`src/rtl/ram_arbiter.sv`:
```
// rtl/ram_arbiter.sv - CPU/debug arbiter for a single-port 128x8 RAM with CPU bus lock.
// Optional debug starvation guard enabled by defining RAM_ARB_STARVE_GUARD_EN.
module ram_arbiter #(
  parameter int unsigned STARVE_LIMIT = 4
) (
  input  logic       clk,
  input  logic       reset_n,
  input  logic       cpu_req,
  input  logic       cpu_we,
  input  logic       cpu_lock,
  input  logic [6:0] cpu_addr,
  input  logic [7:0] cpu_wdata,
  output logic       cpu_gnt,
  output logic       cpu_rvalid,
  output logic [7:0] cpu_rdata,
  input  logic       dbg_req,
  input  logic       dbg_we,
  input  logic [6:0] dbg_addr,
  input  logic [7:0] dbg_wdata,
  output logic       dbg_gnt,
  output logic       dbg_rvalid,
  output logic [7:0] dbg_rdata,
  output logic       ram_en,
  output logic [6:0] ram_addr,
  output logic [7:0] ram_data,
  input  logic [7:0] ram_q
);

  typedef enum logic {IDLE, LOCKED} state_t;

  state_t state_q, state_d;
  logic   cpu_rvalid_q, cpu_rvalid_d;
  logic   dbg_rvalid_q, dbg_rvalid_d;
  logic   starve;

`ifdef RAM_ARB_STARVE_GUARD_EN
  localparam logic [2:0] LIMIT = 3'(STARVE_LIMIT);
  logic [2:0] wait_cnt_q, wait_cnt_d;

  assign starve = dbg_req && (wait_cnt_q >= LIMIT);

  always_comb begin
    wait_cnt_d = wait_cnt_q;
    if (dbg_gnt || !dbg_req) begin
      wait_cnt_d = 3'd0;
    end else if (wait_cnt_q != 3'd7) begin
      wait_cnt_d = wait_cnt_q + 3'd1;
    end
  end

  always_ff @(posedge clk or negedge reset_n) begin
    if (!reset_n) begin
      wait_cnt_q <= 3'd0;
    end else begin
      wait_cnt_q <= wait_cnt_d;
    end
  end
`else
  logic [2:0] unused_limit;
  assign unused_limit = 3'(STARVE_LIMIT);
  assign starve       = 1'b0;
`endif

  // Grants are masked while reset is low so the RAM port stays quiet during reset.
  always_comb begin
    state_d = state_q;
    cpu_gnt = 1'b0;
    dbg_gnt = 1'b0;
    if (reset_n) begin
      case (state_q)
        IDLE: begin
          if (starve) begin
            dbg_gnt = 1'b1;
          end else if (cpu_req) begin
            cpu_gnt = 1'b1;
          end else begin
            dbg_gnt = dbg_req;
          end
          if (cpu_gnt && cpu_lock) begin
            state_d = LOCKED;
          end
        end
        LOCKED: begin
          cpu_gnt = cpu_req;
          if (!cpu_req || !cpu_lock) begin
            state_d = IDLE;
          end
        end
        default: state_d = IDLE;
      endcase
    end
  end

  always_comb begin
    ram_en   = 1'b0;
    ram_addr = 7'd0;
    ram_data = 8'd0;
    if (cpu_gnt) begin
      ram_en   = cpu_we;
      ram_addr = cpu_addr;
      ram_data = cpu_wdata;
    end else if (dbg_gnt) begin
      ram_en   = dbg_we;
      ram_addr = dbg_addr;
      ram_data = dbg_wdata;
    end
  end

  assign cpu_rvalid_d = cpu_gnt && !cpu_we;
  assign dbg_rvalid_d = dbg_gnt && !dbg_we;

  always_ff @(posedge clk or negedge reset_n) begin
    if (!reset_n) begin
      state_q      <= IDLE;
      cpu_rvalid_q <= 1'b0;
      dbg_rvalid_q <= 1'b0;
    end else begin
      state_q      <= state_d;
      cpu_rvalid_q <= cpu_rvalid_d;
      dbg_rvalid_q <= dbg_rvalid_d;
    end
  end

  assign cpu_rvalid = cpu_rvalid_q;
  assign dbg_rvalid = dbg_rvalid_q;
  assign cpu_rdata  = cpu_rvalid_q ? ram_q : 8'd0;
  assign dbg_rdata  = dbg_rvalid_q ? ram_q : 8'd0;

endmodule

```
`config.mk`:
```
export PLATFORM = ihp-sg13g2
export DESIGN_NAME = ram_arbiter
export DESIGN_NICKNAME = d
export VERILOG_FILES = /design/src/rtl/ram_arbiter.sv
export SDC_FILE = /design/constraint.sdc
export NUM_CORES = 1
export LEC_CHECK = 0
export ABC_CLOCK_PERIOD_IN_PS = 800
export BUFFER_PORTS_ARGS = -buffer_cell sg13g2_buf_4
export CAP_MARGIN = 20
export CORE_AREA = 20 20 83 86
export DETAILED_ROUTE_END_ITERATION = 16
export DIE_AREA = 0 0 103 106
export GPL_TIMING_DRIVEN = 0
export PLACE_DENSITY = 0.6
export SLEW_MARGIN = 0
export SYNTH_ARGS = -nofsm -noshare
export SYNTH_HDL_FRONTEND = slang
export SYNTH_SLANG_ARGS = --single-unit
```
`constraint.sdc`:
```
create_clock -name clk -period 0.8 [get_ports clk]
set_input_delay 0.08 -clock clk [delete_from_list [all_inputs] [get_ports clk]]
set_output_delay 0.08 -clock clk [all_outputs]
set_load 0.03 [all_outputs]
```
==> run metrics, run 1 <==
clock tree from TritonCTS=done; PD cells=345 nW/µm²; total power=0.794 mW; tapcell count=0; master cell of the clock root buffer=buf_2; critical path data required time=0.72 ns; post-synthesis simple-gate area fraction=49.7%; cell family contributing the most delay on the critical path=buffers and inverters; clock period minus worst slack=0.904 ns; Chip Width=103 µm; Final Max Tran Viols=0; slowest cell on the critical path=dfrbpq_2; mean instance size in the synthesized netlist=11.7 µm²; drc violations=0; Ports=81; violated checks=negative setup slack; global-route wire length before repair=7190 µm; Clock Tree Buf Depth=2; Worst setup SP type=register; maximum level of the CTS H-tree=1; grt ovf=0; iteration count of the initial detailed-routing pass=2; port buffer count=79; WS Path Type=reg2out; synthesis-to-layout area growth=140%; DP Wirelength=4280 µm; final number of hold-violating endpoints=0; CP peak stage delay=0.19 ns; fraction of the mapped netlist area in compound gates=19.4%; fraction of layout instances using a drive strength above 1=55.4%; number of vias in the routed layout=844; initial detailed-routing violation count=21; Metal4 routed wirelength=19 µm; Slew headroom=93.8%; xor-xnor portion of the synthesized cell area=0%; final clock skew=0.00453 ns; cell count after placement=168; post-route worst setup slack=-0.104 ns; RePlAce Congestion=0.611; cell chain of the critical path=nor2b_2 -> buf_8 -> buf_2 -> a22oi_1 -> nor2_1 -> buf_4; largest area contributor in the netlist=a22oi_1; outcome=finished, violations left; share of cell area taken by muxes after synthesis=0%; via count of the first global-routing pass=981; yosys warns=1; Top Metal Used=Metal4; worst path arrival time=0.82 ns; netlist area before placement=960 µm²; class of the tightest hold or removal check=in2reg; diode insertion count for antenna repair=0; final setup violation count=17; die span in y=106 µm; Final Instance Count excl. Fillers=177; fin crit share=113%; largest family of logic cells by synthesized area=simple AND/OR/NAND/NOR gates; TritonCTS Buffers=3; number of cell rows=16; share of the yosys chip area belonging to registers=15.3%; insertion delay of the later-clocked pin in the worst-skew pair=0.14 ns; number of nets produced by synthesis=127; achievable clock frequency=1110 MHz; number of max-fanout violations in the final report=0; initial core utilization=25.4%; Worst Path Max Fanout=2; Metal3 Routed Length=2820 µm; highest ir drop seen on vdd=1.46 mV; NumNets Final=223; maximum number of pins on one net before global-route repair=9; top cells by area, synth=a22oi_1, nor2b_1, and2_1; setup TNS=-1.42 ns; LEAKAGE=120 nW; Critical Path Sink Type=output pin; total length of routed wires=4840 µm; die area=10900 µm²; post-layout util=61.0%; antenna violation net count after detailed routing=0; global-route usage over all layers=6.27%; cell count after synthesis=82; placeable core area=3770 µm²; wire per inst=27.3 µm; detailed-routing wirelength on Metal2=2000 µm; # clock sinks=3; unrepaired setup endpoints after global routing=yes; clock transition time at the flip-flop clock pins of the worst setup and hold paths=0.03 ns; area share of the leading cell type in the synthesized netlist=18.1%; number of register bits inferred by synthesis=3; max-cap violation count=0; transition time of the tightest slew-check pin=0.156 ns; initial antenna violation count=0; Avg Vias per Cell=4.77; Unique masters post-synth=12; final worst hold slack=0.0625 ns; sum of buffers and inverters on the critical path=3
metal layers:
layer   global-route usage [%]  up-vias
Metal5                       0        -
Metal2                    12.9      373
Metal3                    12.2        3
Metal1                       -      468
Metal4                       0        0
where the power goes:
part	internal, mW	switching (mW)
Combinational	0.265	0.184
Sequential	0.212	0.00318
Clock	0.0769	0.0530
layout by cell type, fill, tap and decap left out:
cell type  synthesis  routed
a21o_1             1       1
a22oi_1           16      16
and2_1            17      17
buf_1              1       7
buf_16             0       1
buf_2              0       7
buf_4              0      78
buf_8              5       7
dfrbpq_1           3       2
dfrbpq_2           0       1
inv_1              1       2
inv_8              1       1
nor2_1            16      15
nor2_2             0       1
nor2b_1           19      19
nor2b_2            1       1
nor4_2             1       1
registers in the layout, summed over array words and instances, names as in the netlist:
name and cells:
cpu_rvalid 1, dbg_rvalid 1, state_q 1
per-stage QoR:
stage	setup WS, ns	cell area (µm²)
4_1_cts	-0.131	2240
3_3_place_gp	-0.0305	2110
6_report	-0.104	2300
3_5_place_dp	-0.220	2160
5_1_grt	-0.183	2300
2_1_floorplan	0.0344	960
cells in the mapped netlist:
| library cell | count |
|---|---|
| nor2b_1 | 19 |
| and2_1 | 17 |
| buf_1 | 1 |
| inv_8 | 1 |
| nor4_2 | 1 |
| dfrbpq_1 | 3 |
| a21o_1 | 1 |
| inv_1 | 1 |
| nor2b_2 | 1 |
| nor2_1 | 16 |
| a22oi_1 | 16 |
| buf_8 | 5 |
cell type report:
cell class / instances / area (µm²)
Multi-Input combinational cell: 71 / 668
Timing Repair Buffer: 91 / 1300
Fill cell: 211 / 1470
Buffer: 6 / 125
Sequential cell: 3 / 149
Clock buffer: 3 / 27.2
Inverter: 2 / 23.6
Clock inverter: 1 / 5.44
worst paths after layout:
| check | from | to | slack (ns) | cells after the start |
|---|---|---|---|---|
| setup / recovery | state_q | ram_data[3] | -0.10 | 6 |
| hold / removal | dbg_we | dbg_rvalid | 0.06 | 2 |
| setup reg to reg | state_q | dbg_rvalid | 0 | 5 |
| hold reg to reg | state_q | state_q | 0.51 | 4 |
| max in group asynchronous | reset_n | state_q | 0.62 | 1 |
| min in group asynchronous | reset_n | cpu_rvalid | 0.15 | 1 |
kinds of logic (layout without fill, tap and decap cells):
kind of cell | count (synthesis) | in the layout
AND/OR/NAND/NOR | 54 | 54
AO/OA/AOI/OAI | 17 | 17
flip-flops | 3 | 3
buffers and inverters | 8 | 103
repair_timing:
item / 4_1_cts / 5_1_grt
setup endpoints to repair: 25 / 21
hold buffers: 0 / 0
gates resized for setup: 7 / 7
pin swaps: 6 / 6
setup buffers: 3 / 2
(Power assumes the default switching activity.)
==> run 2, diff against run 1 <==
- REMOVE_ABC_BUFFERS: not set -> 1
==> run metrics, run 2 (synthesized netlist as in run 1, its figures left out) <==
total length of routed wires=4590 µm (-5.1%); maximum number of pins on one net before global-route repair=9 (unchanged); cell count after placement=167 (-0.60%); worst path arrival time=0.83 ns (about the same); Critical Path Sink Type=output pin; WS Path Type=reg2out; area of the multi-input gates=668 µm² (unchanged); Final Instance Count excl. Fillers=174 (-1.7%); unrepaired setup endpoints after global routing=yes; synthesis-to-layout area growth=134%; achievable clock frequency=1090 MHz (-1.0%); # clock sinks=3 (unchanged); commonest non-fill, non-tap cell in the layout=buf_4; storage element area=149 µm² (unchanged); NumNets Final=220 (-1.3%); max-cap violation count=0 (unchanged); final setup violation count=16 (-1); fin crit share=114% (+1.1 points); Worst Path Max Fanout=7 (+5); grt ovf=0 (unchanged); port buffer count=80 (+1.3%); initial core utilization=25.4% (unchanged); clock transition time at the flip-flop clock pins of the worst setup and hold paths=0.03 ns (about the same); master cell of the clock root buffer=buf_2; violated checks=negative setup slack; fraction of layout instances using a drive strength above 1=56.3% (+0.95 points); cell family contributing the most delay on the critical path=buffers and inverters; post-route worst setup slack=-0.114 ns (-0.00911 ns); maximum level of the CTS H-tree=1 (unchanged); slowest cell on the critical path=dfrbpq_2; RePlAce Congestion=0.612 (+0.25%); Slew headroom=94.0% (+0.25 points); Top Metal Used=Metal3; final number of hold-violating endpoints=0 (unchanged); die area=10900 µm² (unchanged); clock period minus worst slack=0.914 ns (+0.00911 ns); antenna violation net count after detailed routing=0 (unchanged); global-route wire length before repair=6820 µm (-5.1%); number of max-fanout violations in the final report=0 (unchanged); cell chain of the critical path=nor2b_2 -> buf_8 -> buf_16 -> a22oi_1 -> nor2_1 -> buf_4; clock tree from TritonCTS=done; total power=0.772 mW (-2.8%); Ports=81 (unchanged); iteration count of the initial detailed-routing pass=4 (+2); Avg Vias per Cell=4.70 (-1.4%); highest ir drop seen on vdd=2.80 mV (+91%); wire per inst=26.4 µm (-3.5%); number of vias in the routed layout=818 (-3.1%); DP Wirelength=4140 µm (-3.2%); via count of the first global-routing pass=923 (-5.9%); sum of buffers and inverters on the critical path=3 (unchanged); class of the tightest hold or removal check=in2reg; critical path data required time=0.72 ns (about the same); number of cell rows=16 (unchanged); detailed-routing wirelength on Metal2=2000 µm (+0.20%); final clock skew=0.00191 ns (-0.00262 ns); diode insertion count for antenna repair=0 (unchanged); outcome=finished, violations left; placeable core area=3770 µm² (unchanged); top library cells by usage in the layout, fill and taps aside=buf_4, nor2b_1, and2_1; drc violations=0 (unchanged); initial antenna violation count=0 (unchanged); initial detailed-routing violation count=24 (+14%); Metal3 Routed Length=2590 µm (-8.3%); tapcell count=0 (unchanged); transition time of the tightest slew-check pin=0.150 ns (-0.00638 ns); Clock Tree Buf Depth=2 (unchanged); Worst setup SP type=register; Metal4 routed wirelength=0 µm (-100%); insertion delay of the later-clocked pin in the worst-skew pair=0.13 ns (about the same); CP peak stage delay=0.19 ns (about the same); Chip Width=103 µm (unchanged); die span in y=106 µm (unchanged); PD cells=343 nW/µm² (-0.57%); TritonCTS Buffers=3 (unchanged); Final Max Tran Viols=0 (unchanged); global-route usage over all layers=5.93% (-0.34 points); filler cell count=212 (+0.47%); LEAKAGE=122 nW (+1.3%)
==> run 2: changes by cell type in the layout (fill, tap and decap cells not counted), sizes merged <==
cell / change
buf: -3
==> run 2: metal layers <==
layer	vias to the layer above	global-route usage, %
Metal1	463	-
Metal2	355	12.2
Metal3	0	11.5
Metal4	0	0
Metal5	-	0
==> run 2: stage by stage <==
step	setup TNS [ns]	setup WS [ns]	util [%]	hold WS, ns	area (µm²)
2_1_floorplan	0	0.0249	-	0.133	835
3_3_place_gp	-1.38	-0.101	52.9	0.213	2000
3_5_place_dp	-2.11	-0.223	55.0	0.214	2080
4_1_cts	-1.40	-0.113	58.7	0.0748	2210
5_1_grt	-2.05	-0.151	59.6	0.0758	2250
6_report	-1.31	-0.114	59.6	0.0768	2250
==> run 2: final timing paths <==
check	startpoint	to	slack, ns	cells after the start
worst min-delay path	cpu_we	cpu_rvalid	0.08	2
worst min register to register	state_q	dbg_rvalid	0.43	3
max in group asynchronous	reset_n	dbg_rvalid	0.62	1
min in group asynchronous	reset_n	state_q	0.16	1
worst max-delay path	state_q	ram_data[6]	-0.11	6
worst max register to register	state_q	dbg_rvalid	0.17	3
==> run 2: worst register-to-register path, stage by stage, from the launching register on <==
cell      delay [ns]
dfrbpq_2        0.19
buf_1           0.08
nor4_2          0.11
nor2b_1         0.12
==> run 2: final cells by class <==
cell class	count	share of cell area (%)
Clock buffer	3	1.21
Clock inverter	1	0.242
Timing Repair Buffer	94	61.2
Sequential cell	3	6.61
Inverter	2	1.05
Multi-Input combinational cell	71	29.7
==> run 2: timing repair <==
item,4_1_cts,5_1_grt
pin swaps,11,6
hold buffers,0,0
resized for setup,12,9
setup buffers,4,0
setup endpoints to repair,24,27
==> run 2: report_power, final <==
part           internal (mW)  total, mW  switching, mW
Clock                 0.0767      0.121         0.0445
Sequential             0.212      0.216        0.00335
Combinational          0.256      0.435          0.179
Total                  0.545      0.772          0.227
==> run 3, diff against run 2 <==
- PLACE_DENSITY: 0.6 -> 0.69
==> run metrics, run 3 (synthesized netlist as in run 1, its figures left out) <==
clock tree from TritonCTS=done; global-route usage over all layers=5.94% (+0.0096 points); setup TNS=-1.29 ns (+0.0173 ns); unrepaired setup endpoints after global routing=yes; Hold-fix buffers, CTS=0 (unchanged); Worst setup SP type=register; port buffer count=80 (unchanged); Worst Path Max Fanout=8 (+1); clock transition time at the flip-flop clock pins of the worst setup and hold paths=0.03 ns (about the same); via count of the first global-routing pass=897 (-2.8%); post-layout util=60.3% (+0.67 points); number of vias in the routed layout=792 (-3.2%); Chip Width=103 µm (unchanged); Design Area, Final=2280 µm² (+1.1%); maximum number of pins on one net before global-route repair=9 (unchanged); sum of buffers and inverters on the critical path=3 (unchanged); master cell of the clock root buffer=buf_2; antenna violation net count after detailed routing=0 (unchanged); total length of routed wires=4580 µm (-0.28%); cell family contributing the most delay on the critical path=buffers and inverters; placeable core area=3770 µm² (unchanged); final setup violation count=16 (unchanged); max-cap violation count=0 (unchanged); achievable clock frequency=1100 MHz (+0.75%); Slew headroom=93.0% (-1.1 points); synthesis-to-layout area growth=137%; commonest non-fill, non-tap cell in the layout=buf_4; critical path data required time=0.72 ns (about the same); TritonCTS Buffers=3 (unchanged); insertion delay of the later-clocked pin in the worst-skew pair=0.14 ns (about the same); outcome=finished, violations left; total number of cells along the worst setup path=6 (unchanged); detailed-routing wirelength on Metal2=2280 µm (+14%); register-to-register setup slack=0.13 ns (-0.04 ns); grt ovf=0 (unchanged); initial core utilization=25.4% (unchanged); DP Wirelength=4050 µm (-2.2%); post-route worst setup slack=-0.107 ns (+0.00676 ns); initial antenna violation count=0 (unchanged); LEAKAGE=123 nW (+1.2%); # clock sinks=3 (unchanged); PD cells=344 nW/µm² (+0.39%); die area=10900 µm² (unchanged); drc violations=0 (unchanged); final clock skew=0.00227 ns (+0.000360 ns); NumNets Final=222 (+0.91%); initial detailed-routing violation count=24 (unchanged); start point of the critical path=state_q; cell chain of the critical path=nor2b_2 -> buf_8 -> buf_16 -> a22oi_1 -> nor2_1 -> buf_4; class of the tightest hold or removal check=in2reg; number of max-fanout violations in the final report=0 (unchanged); Avg Vias per Cell=4.50 (-4.3%); fraction of layout instances using a drive strength above 1=56.3% (-0.072 points); iteration count of the initial detailed-routing pass=4 (unchanged); fin crit share=113% (-0.85 points); Metal3 Routed Length=2290 µm (-12%); Critical Path Sink Type=output pin; post-placement worst setup slack=-0.273 ns (-0.0498 ns); highest ir drop seen on vdd=2.62 mV (-6.3%); Clock Tree Buf Depth=2 (unchanged); transition time of the tightest slew-check pin=0.176 ns (+0.0265 ns); die span in y=106 µm (unchanged); tapcell count=0 (unchanged); final number of hold-violating endpoints=0 (unchanged); RePlAce Congestion=0.599 (-2.1%); violated checks=negative setup slack; global-route wire length before repair=6890 µm (+1.1%); maximum level of the CTS H-tree=1 (unchanged); filler cell count=199 (-6.1%); diode insertion count for antenna repair=0 (unchanged); number of cell rows=16 (unchanged); worst path arrival time=0.83 ns (about the same); WS Path Type=reg2out; Top Metal Used=Metal4; CP peak stage delay=0.19 ns (about the same); standard cell area after detailed placement=2080 µm² (+0.35%); Worst Hold Depth=2 (unchanged); wire per inst=26.0 µm (-1.4%); origin of the critical flop-to-flop path=state_q; Final Max Tran Viols=0 (unchanged); clock period minus worst slack=0.907 ns (-0.00676 ns); top library cells by usage in the layout, fill and taps aside=buf_4, nor2b_1, and2_1; length in cells of the worst reg-to-reg path=3 (unchanged); Hold Startpoint=cpu_we; Metal4 routed wirelength=8 µm (+8 µm); Ports=81 (unchanged); slowest cell on the critical path=dfrbpq_2
-- run 3: changes by cell type in the layout (fill, tap and decap cells not counted), sizes merged --
cell,delta
buf,+2
-- run 3: path summary, 6_finish.rpt --
path,end
max,ram_data[2]
min in group asynchronous,dbg_rvalid
min,cpu_rvalid
max reg2reg,dbg_rvalid
min reg2reg,dbg_rvalid
max in group asynchronous,state_q
-- run 3: worst reg2reg max path, stage delays in order, from the launching register on --
cell	delay (ns)
dfrbpq_2	0.19
buf_2	0.08
nor4_2	0.16
nor2b_1	0.13
-- run 3: final cells by class --
cell class | count | area (µm²) | share of cell area, %
clock inverter | 1 | 5.44 | 0.239
sequential | 3 | 149 | 6.54
multi-input combinational | 71 | 668 | 29.3
inverter | 2 | 23.6 | 1.04
timing repair buffer | 96 | 1400 | 61.6
clock buffer | 3 | 27.2 | 1.20
-- run 3: what timing repair did --
action / CTS / global route
endpoints found under the setup margin: 22 / 26
pin swaps: 14 / 5
resized for setup: 16 / 6
setup buffers: 6 / 1
-- run 3: metal layers --
| layer | vias to the layer above | GRT usage [%] |
|---|---|---|
| Metal3 | 2 | 10.1 |
| Metal4 | 0 | 0 |
| Metal1 | 468 | - |
| Metal5 | - | 0 |
| Metal2 | 322 | 14.3 |
-- run 3: through the flow --
step | hold slack, ns | cells | total power, mW
5_1_grt | 0.0622 | 176 | 0.829
2_1_floorplan | 0.133 | 76 | 0.364
6_report | 0.0674 | 176 | 0.784
4_1_cts | 0.0631 | 177 | 0.785
3_5_place_dp | 0.210 | 168 | 0.609
3_3_place_gp | 0.211 | 156 | 0.588
-- run 3: power breakdown --
group | internal, mW | total [mW] | switching, mW
clock | 0.0768 | 0.127 | 0.0496
combinational | 0.261 | 0.442 | 0.181
sequential | 0.212 | 0.215 | 0.00322
